## src/rtl/pe_out_collector_if.sv

```systemverilog
// Handshake bundle between the PE-side producer, pe_out_collector and the downstream consumer.
// The drop_cnt signal exists only when PE_COLLECT_DROP_CNT_EN is defined.
interface pe_out_collector_if #(
    parameter int WIDTH = 16,
    parameter int DEPTH = 8
);
    logic                     in_valid;
    logic [WIDTH-1:0]         pe_data;
    logic                     clr_ovf;
    logic [WIDTH-1:0]         out_data;
    logic                     out_valid;
    logic                     out_ready;
    logic                     full;
    logic                     empty;
    logic [$clog2(DEPTH):0]   count;
    logic                     overflow;
`ifdef PE_COLLECT_DROP_CNT_EN
    logic [15:0]              drop_cnt;
`endif

    // Master: producer/consumer side that drives tokens and accepts results.
    modport master (
        output in_valid,
        output pe_data,
        output clr_ovf,
        output out_ready,
        input  out_data,
        input  out_valid,
        input  full,
        input  empty,
        input  count,
        input  overflow
`ifdef PE_COLLECT_DROP_CNT_EN
        ,
        input  drop_cnt
`endif
    );

    modport slave (
        input  in_valid,
        input  pe_data,
        input  clr_ovf,
        input  out_ready,
        output out_data,
        output out_valid,
        output full,
        output empty,
        output count,
        output overflow
`ifdef PE_COLLECT_DROP_CNT_EN
        ,
        output drop_cnt
`endif
    );
endinterface

```

## src/rtl/pe_out_collector.sv

```systemverilog
// Carries a valid token alongside the fixed-latency PE and buffers its real results in an FWFT FIFO.
// Optional macro PE_COLLECT_DROP_CNT_EN adds a saturating 16-bit drop counter (bus.drop_cnt).
module pe_out_collector #(
    parameter int WIDTH   = 16,
    parameter int LATENCY = 15,
    parameter int DEPTH   = 8
) (
    input  logic               clk,
    input  logic               rst,
    pe_out_collector_if.slave  bus
);
    localparam int PW = $clog2(DEPTH);
    localparam int CW = PW + 1;

    logic [LATENCY-1:0] vld_sr;
    logic               cap;
    logic               pop;
    logic               push_ok;
    logic               drop;
    logic               full_w;
    logic               empty_w;

    logic [PW-1:0]      wr_ptr_reg;
    logic [PW-1:0]      rd_ptr_reg;
    logic [CW-1:0]      count_reg;
    logic               overflow_reg;

    logic [WIDTH-1:0]   mem [DEPTH];

    // Token delay line: one stage per PE register so cap lines up with pe_data.
    always_ff @(posedge clk) begin
        if (!rst) begin
            vld_sr[0] <= 1'b0;
        end else begin
            vld_sr[0] <= bus.in_valid;
        end
    end

    for (genvar gi = 1; gi < LATENCY; gi++) begin : g_vld_stage
        always_ff @(posedge clk) begin
            if (!rst) begin
                vld_sr[gi] <= 1'b0;
            end else begin
                vld_sr[gi] <= vld_sr[gi-1];
            end
        end
    end

    assign cap     = vld_sr[LATENCY-1];
    assign empty_w = (count_reg == '0);
    assign full_w  = (count_reg == CW'(DEPTH));

    // A full FIFO can still accept when the head leaves in the same cycle.
    assign pop     = !empty_w && bus.out_ready;
    assign push_ok = cap && (!full_w || pop);
    assign drop    = cap && full_w && !pop;

    always_ff @(posedge clk) begin
        if (rst && push_ok) begin
            mem[wr_ptr_reg] <= bus.pe_data;
        end
    end

    always_ff @(posedge clk) begin
        if (!rst) begin
            wr_ptr_reg   <= '0;
            rd_ptr_reg   <= '0;
            count_reg    <= '0;
            overflow_reg <= 1'b0;
        end else begin
            if (push_ok) begin
                wr_ptr_reg <= wr_ptr_reg + PW'(1);
            end
            if (pop) begin
                rd_ptr_reg <= rd_ptr_reg + PW'(1);
            end
            case ({push_ok, pop})
                2'b10:   count_reg <= count_reg + CW'(1);
                2'b01:   count_reg <= count_reg - CW'(1);
                default: count_reg <= count_reg;
            endcase
            // A drop in the same cycle as clr_ovf must stay visible.
            if (drop) begin
                overflow_reg <= 1'b1;
            end else if (bus.clr_ovf) begin
                overflow_reg <= 1'b0;
            end
        end
    end

`ifdef PE_COLLECT_DROP_CNT_EN
    logic [15:0] drop_cnt_reg;

    always_ff @(posedge clk) begin
        if (!rst) begin
            drop_cnt_reg <= '0;
        end else if (drop && (drop_cnt_reg != 16'hFFFF)) begin
            drop_cnt_reg <= drop_cnt_reg + 16'd1;
        end
    end

    assign bus.drop_cnt = drop_cnt_reg;
`endif

    // Shallow FIFO read straight from the array gives the zero-latency head.
    assign bus.out_data  = empty_w ? '0 : mem[rd_ptr_reg];
    assign bus.out_valid = !empty_w;
    assign bus.empty     = empty_w;
    assign bus.full      = full_w;
    assign bus.count     = count_reg;
    assign bus.overflow  = overflow_reg;
endmodule

```

## src/flat_wrapper.sv

```systemverilog
// flat-port wrapper written by rule: the top's interface ports become plain ports
module pe_out_collector_flat 
#(
    parameter int WIDTH   = 16,
    parameter int LATENCY = 15,
    parameter int DEPTH   = 8
)
  (clk, rst, bus_in_valid, bus_pe_data, bus_clr_ovf, bus_out_ready, bus_out_data, bus_out_valid, bus_full, bus_empty, bus_count, bus_overflow);
  pe_out_collector_if #(.WIDTH(WIDTH), .DEPTH(DEPTH)) bus_i ();
  input  logic clk;
  input  logic rst;
  input wire logic [$bits(bus_i.in_valid)-1:0] bus_in_valid;
  input wire logic [$bits(bus_i.pe_data)-1:0] bus_pe_data;
  input wire logic [$bits(bus_i.clr_ovf)-1:0] bus_clr_ovf;
  input wire logic [$bits(bus_i.out_ready)-1:0] bus_out_ready;
  output wire logic [$bits(bus_i.out_data)-1:0] bus_out_data;
  output wire logic [$bits(bus_i.out_valid)-1:0] bus_out_valid;
  output wire logic [$bits(bus_i.full)-1:0] bus_full;
  output wire logic [$bits(bus_i.empty)-1:0] bus_empty;
  output wire logic [$bits(bus_i.count)-1:0] bus_count;
  output wire logic [$bits(bus_i.overflow)-1:0] bus_overflow;
  assign bus_i.in_valid = bus_in_valid;
  assign bus_i.pe_data = bus_pe_data;
  assign bus_i.clr_ovf = bus_clr_ovf;
  assign bus_i.out_ready = bus_out_ready;
  assign bus_out_data = bus_i.out_data;
  assign bus_out_valid = bus_i.out_valid;
  assign bus_full = bus_i.full;
  assign bus_empty = bus_i.empty;
  assign bus_count = bus_i.count;
  assign bus_overflow = bus_i.overflow;
  pe_out_collector #(.WIDTH(WIDTH), .LATENCY(LATENCY), .DEPTH(DEPTH)) u_core (.clk(clk), .rst(rst), .bus(bus_i));
endmodule
```

## config.mk

```make
export PLATFORM = asap7
export DESIGN_NAME = pe_out_collector_flat
export DESIGN_NICKNAME = d
export VERILOG_FILES = /design/src/rtl/pe_out_collector_if.sv /design/src/rtl/pe_out_collector.sv /design/src/flat_wrapper.sv
export SDC_FILE = /design/constraint.sdc
export NUM_CORES = 1
export LEC_CHECK = 0
export ABC_CLOCK_PERIOD_IN_PS = 292
export BUFFER_PORTS_ARGS = -buffer_cell BUFx2_ASAP7_75t_R
export CAP_MARGIN = 25
export CORE_UTILIZATION = 40
export CORNER = TC
export CTS_BUF_LIST = BUFx16f_ASAP7_75t_R
export DETAILED_ROUTE_END_ITERATION = 8
export SYNTH_ARGS = -nofsm -noshare
export SYNTH_HDL_FRONTEND = slang
export SYNTH_SLANG_ARGS = --single-unit
export TNS_END_PERCENT = 50
```

## constraint.sdc

```tcl
# times in ps, capacitances in fF
create_clock -name clk -period 292 [get_ports clk]
set_clock_uncertainty 5 [all_clocks]
set_input_delay 43.8 -clock clk [delete_from_list [all_inputs] [get_ports clk]]
set_output_delay 43.8 -clock clk [all_outputs]
set_load 2 [all_outputs]
```

==> results.py, run 1 <==
metrics = {
    "job": {
        "cap_violations": 0,
    },
    "cells_and_area": {
        "largest_reg_flops": 128,
        "area_delta_synth_final_pct": 14.01,
        "fin_cells": 1061,
        "final_common_cell": "DFFHQNx1",
        "drive_gt1_share_pct": 36.77,
        "multi_input_area_um2": 50.59,
        "fillers": 1357,
        "num-nets-final": 950,
        "fin_area_um2": 123.8,
        "final_cell_mix": "DFFHQNx1 (154), INVx1 (142), AND3x1 (117), AO21x2 (90), NAND2x1 (72)",
        "antenna_cells": 0,
        "ff_latch_area_um2": 45.84,
    },
    "critical_path": {
        "worst_setup_path_start_kind": "flop",
        "critPathMaxFanout": 11,
        "endpoint_kind": "output port",
        "cp.required_ps": 243,
        "worstSetupPathType": "flop to output port",
        "critical_path_arrival_ps": 304,
    },
    "timing": {
        "rsz0062_at_grt": "yes",
        "slew_headroom_pct": 69.21,
        "maxSlewViolCount": 0,
        "hold_slack_ps": 12.90,
        "min_period_ps": 353.1,
        "finalHoldViolCount": 0,
        "worst_pin_slew_ps": 98.53,
        "setup_ws_ps": -61.07,
        "setup_viol": 17,
        "fmax_mhz": 2832,
        "finalSetupTns_ps": -937.1,
        "fin_crit_sh_pct": 120.9,
    },
    "outcome": {
        "violations": "setup timing",
        "status": "finished with violations",
    },
    "floorplan": {
        "start_util_pct": 40.84,
        "std_cell_rows": 60,
        "core-area_um2": 265.9,
        "dieArea_um2": 341.4,
        "die_w_um": 18.48,
        "ios": 45,
        "dieHeight_um": 18.48,
    },
    "cts": {
        "htree_num_levels": 4,
        "path_clk_slew_ps": 15,
        "insertion_delay_ps": 61,
        "clock_path_buffers": 2,
        "cts_num_sinks": 157,
        "cts_root_buffer": "BUFx16f",
        "cts_tree": "built",
        "numCtsBuffers": 17,
    },
    "routing": {
        "finalWirelength_um": 2563,
        "ant_nets": 0,
        "drc": 0,
        "wl_m4_um": 227,
        "viasPerCell": 7.398,
        "m3_length_um": 1203,
        "routedWlPerCell_um": 2.416,
        "dr.pass1.iters": 4,
        "num_vias": 7849,
        "wl_m2_um": 1103,
        "drt-initial-drc-count": 229,
    },
    "power_and_ir_drop": {
        "power.leakage_nw": 129.8,
        "cellPowerDensity_nw_per_um2": 17570,
        "peakVddDrop_uv": 9254,
    },
    "synthesis": {
        "ys_types": 36,
        "syn_inst": 874,
        "ys_seq_area_share_pct": 42.15,
        "synth.largest_area_cell": "DFFHQNx1",
        "synthFlopType": "DFFHQNx1",
        "synth_top_area_share_pct": 42.15,
        "postSynthAreaPerCell_um2": 0.1243,
        "ys_warn_count": 1,
        "syn_area_um2": 108.6,
        "synth-async-reset-ratio_pct": 0,
        "synth_nets": 896,
        "ys_ff_latch": 157,
        "synthTopCellsByArea": "DFFHQNx1 (42%), AND3x1 (9.4%), AO21x2 (8.5%)",
    },
    "grt": {
        "grt_first_pass_wirelength_um": 3776,
        "grt_use_total_pct": 8.822,
        "overflow": 0,
        "grt_max_degree": 43,
        "grt_pass1_vias": 6891,
    },
    "place": {
        "dp.cells": 1020,
        "gp_congestion": 0.5449,
        "portBuffers": 44,
        "hpwl_um": 1543,
        "place_area_um2": 113.9,
    },
    "min_path": {
        "min_path_type": "primary input to flop",
    },
}
[final timing paths]
check	slack, ps	start	cells past startpoint	to
worst max-delay path	-61	flop	7	bus_out_data[10]
worst min-delay path	13	bus_in_valid	3	u_core.vld_sr[0]
worst max register to register	6	u_core.bus.count[2]	7	u_core.mem[1][5]
worst min register to register	39	u_core.vld_sr[6]	1	u_core.vld_sr[7]
[what timing repair did]
action | 4_1_cts | 5_1_grt
setup buffers | 0 | 3
pin swaps | 1 | 5
gates cloned | 0 | 4
hold buffers | 2 | 0
hold endpoints to repair | 2 | 0
gates resized for setup | 3 | 30
setup endpoints to repair | 17 | 28
[critical path, stage by stage, from the launching register on]
cell      delay [ps]
DFFHQNx3          74
BUFx6f            26
BUFx16f           21
NAND2x1           10
OA211x2           36
OR3x1             32
AND3x1            19
BUFx3             19
[per-layer routing]
metal / up-vias / share of wire, % / GRT usage [%]
M1: 3028 / - / -
M5: 0 / 1.1 / 1.661
M6: 0 / 0 / 0
M4: 30 / 8.9 / 2.144
M7: - / 0 / 0
M2: 4375 / 43 / 22.26
M3: 416 / 47 / 17.03
[Yosys cell counts, types with 2 or more instances]
cell type,instances
OR4x2,2
OA211x2,65
OR3x1,66
OA21x2,35
OR4x1,3
BUFx4f,2
AOI211x1,4
BUFx3,7
AO21x2,90
NOR2x2,2
BUFx6f,17
AND4x1,3
AND4x2,4
BUFx2,33
AND2x2,5
AO21x1,11
NAND2x1,74
NOR2x1,19
NAND2x2,2
INVx1,141
OAI21x1,2
AND3x1,117
DFFHQNx1,157
[metrics by stage]
stage               worst slack, ps  total power (W)  util [%]
floorplan                     2.173         0.001189         -
global placement              4.817         0.001322     42.83
detailed placement            2.283         0.001323     42.83
CTS                          -59.02         0.002104     45.79
global route                 -70.70         0.002231     46.57
finish                       -61.07         0.002177     46.57
[final cells by class]
class	instances	area share, %
Multi-Input combinational cell	513	40.85
Inverter	143	5.109
Sequential cell	157	37.01
Clock inverter	12	0.9418
Tap cell	120	2.826
Clock buffer	20	5.180
Timing Repair Buffer	96	8.076
[logic make-up after synthesis]
logic type / after synthesis / synth area share (%)
compound gates: 210 / 21.02
xor+xnor: 2 / 0.2953
fa+ha+maj: 1 / 0.1879
buf+inv: 204 / 11.45
flops: 157 / 42.15
simple gates: 300 / 24.90
[report_power, final]
| part | internal [W] | total (W) | switching [W] |
|---|---|---|---|
| Sequential | 0.000687 | 0.000707 | 0.0000203 |
| Clock | 0.000484 | 0.000786 | 0.000302 |
| Combinational | 0.000341 | 0.000683 | 0.000342 |
Power figures use the tool's default switching activity.
==> inputs of run 2 (changes only) <==
Settings changed: CORE_UTILIZATION 40 to 35.
==> results.py, run 2 (synthesis gave the netlist of run 1 again) <==
metrics = {
    "cells_and_area": {
        "fin_area_um2": 125.1,
        "largest_reg_flops": 128,
        "antenna_cells": 0,
        "final_cell_mix": "DFFHQNx1 (154), INVx1 (141), AND3x1 (117), AO21x2 (90), NAND2x1 (71)",
        "num-nets-final": 949,
        "fillers": 1473,
        "multi_input_area_um2": 50.65,
        "drive_gt1_share_pct": 36.91,
        "area_delta_synth_final_pct": 15.21,
        "final_common_cell": "DFFHQNx1",
        "ff_latch_area_um2": 45.84,
    },
    "place": {
        "gp_congestion": 0.5482,
        "dp_worst_setup_slack_ps": -0.7729,
        "portBuffers": 44,
        "place_area_um2": 114.1,
        "hpwl_um": 1514,
    },
    "critical_path": {
        "critPathMaxFanout": 13,
        "critical_path_arrival_ps": 307,
        "endpoint_kind": "output port",
        "worst_setup_path_start_kind": "flop",
        "worstSetupPathType": "flop to output port",
        "cp.required_ps": 243,
    },
    "timing": {
        "fmax_mhz": 2812,
        "finalHoldViolCount": 0,
        "setup_ws_ps": -63.66,
        "worst_pin_slew_ps": 163.6,
        "slew_headroom_pct": 48.87,
        "fin_crit_sh_pct": 121.8,
        "maxSlewViolCount": 0,
        "setup_viol": 17,
        "rsz0062_at_grt": "yes",
        "min_period_ps": 355.7,
    },
    "routing": {
        "wl_m4_um": 196,
        "m3_length_um": 1173,
        "wl_m2_um": 1118,
        "dr.pass1.iters": 3,
        "num_vias": 7737,
        "finalWirelength_um": 2521,
        "viasPerCell": 7.244,
        "drc": 0,
        "routedWlPerCell_um": 2.360,
        "drt-initial-drc-count": 185,
        "ant_nets": 0,
    },
    "power_and_ir_drop": {
        "power.internal_w": 0.001540,
        "cellPowerDensity_nw_per_um2": 17760,
        "p_switching_w": 0.0006825,
        "finalPower_w": 0.002223,
        "power_frac_comb_pct": 32.0,
        "sw_frac_of_total_pct": 30.70,
        "peakVddDrop_uv": 8672,
        "pwr-share-seq_pct": 31.8,
        "p_clk_share_pct": 36.2,
        "power.leakage_nw": 131.9,
    },
    "floorplan": {
        "core-area_um2": 303.3,
        "std_cell_rows": 64,
        "start_util_pct": 35.82,
        "die_w_um": 19.62,
        "dieArea_um2": 384.8,
        "ios": 45,
        "dieHeight_um": 19.62,
    },
    "cts": {
        "cts_root_buffer": "BUFx16f",
        "insertion_delay_ps": 60,
        "path_clk_slew_ps": 13,
        "htree_num_levels": 4,
        "numCtsBuffers": 17,
        "cts_num_sinks": 157,
        "cts_tree": "built",
        "clock_path_buffers": 2,
    },
    "grt": {
        "grt_pass1_vias": 6714,
        "grt_first_pass_wirelength_um": 3723,
        "overflow": 0,
        "grt_use_total_pct": 7.803,
        "grt_max_degree": 41,
    },
    "min_path": {
        "min_path_type": "primary input to flop",
    },
    "outcome": {
        "status": "finished with violations",
        "violations": "setup timing",
    },
    "job": {
        "cap_violations": 0,
    },
}
[run 2: cell type report]
class	count	area share, %
clock inverter	12	1.270
inverter	143	5.057
sequential	157	36.63
clock buffer	20	5.126
multi-input combinational	513	40.48
tap	128	2.983
timing repair buffer	95	8.459
[run 2: power by group through the flow]
stage	logic, W	registers [W]	clock network, W
after floorplan	0.000461	0.000728	0
after global placement	0.000592	0.000730	0
after detailed placement	0.000593	0.000730	0
after CTS	0.000671	0.000706	0.000810
after global routing	0.000744	0.000708	0.000829
final	0.000711	0.000706	0.000805
[run 2: final timing paths]
| kind | start | endpoint | slack (ps) | cells past startpoint |
|---|---|---|---|---|
| max | flop | bus_out_data[11] | -64 | 7 |
| min | bus_in_valid | u_core.vld_sr[0] | 15 | 3 |
| max reg2reg | u_core.wr_ptr_reg[2] | u_core.mem[5][6] | 13 | 5 |
| min reg2reg | u_core.vld_sr[8] | u_core.vld_sr[9] | 41 | 1 |
[run 2: through the flow]
stage | TNS [ps] | hold slack (ps) | cells | utilization [%]
3_5_place_dp | -4.565 | 44.34 | 1024 | 37.64
4_1_cts | -963.7 | 6.355 | 1063 | 40.89
5_1_grt | -1120 | 12.40 | 1068 | 41.26
6_report | -984.8 | 14.71 | 1068 | 41.26
3_3_place_gp | -0.3586 | 44.30 | 1024 | 37.64
2_1_floorplan | 0 | 43.30 | 874 | -
[run 2: timing repair]
action	in CTS	in global routing
endpoints found under the hold margin	2	0
gates resized for setup	25	8
cloned	2	5
hold buffers	2	0
setup buffers	3	0
setup endpoints to repair	33	17
pin swaps	1	11
[run 2: worst max-delay path, stage by stage (launching register included)]
cell	delay (ps)
DFFHQNx3	69
BUFx6f	28
BUFx12f	24
NAND2x1	9
OA211x2	36
OR3x1	35
AND3x1	20
BUFx3	19
[run 2: routing by layer]
layer  vias up  share of wire [%]  global-route usage (%)
M7           -                  0                       0
M6           0                  0                       0
M3         405                 47                   14.94
M1        3026                  -                       -
M4          33                7.8                   2.191
M2        4273                 44                   19.41
M5           0                1.3                   1.461
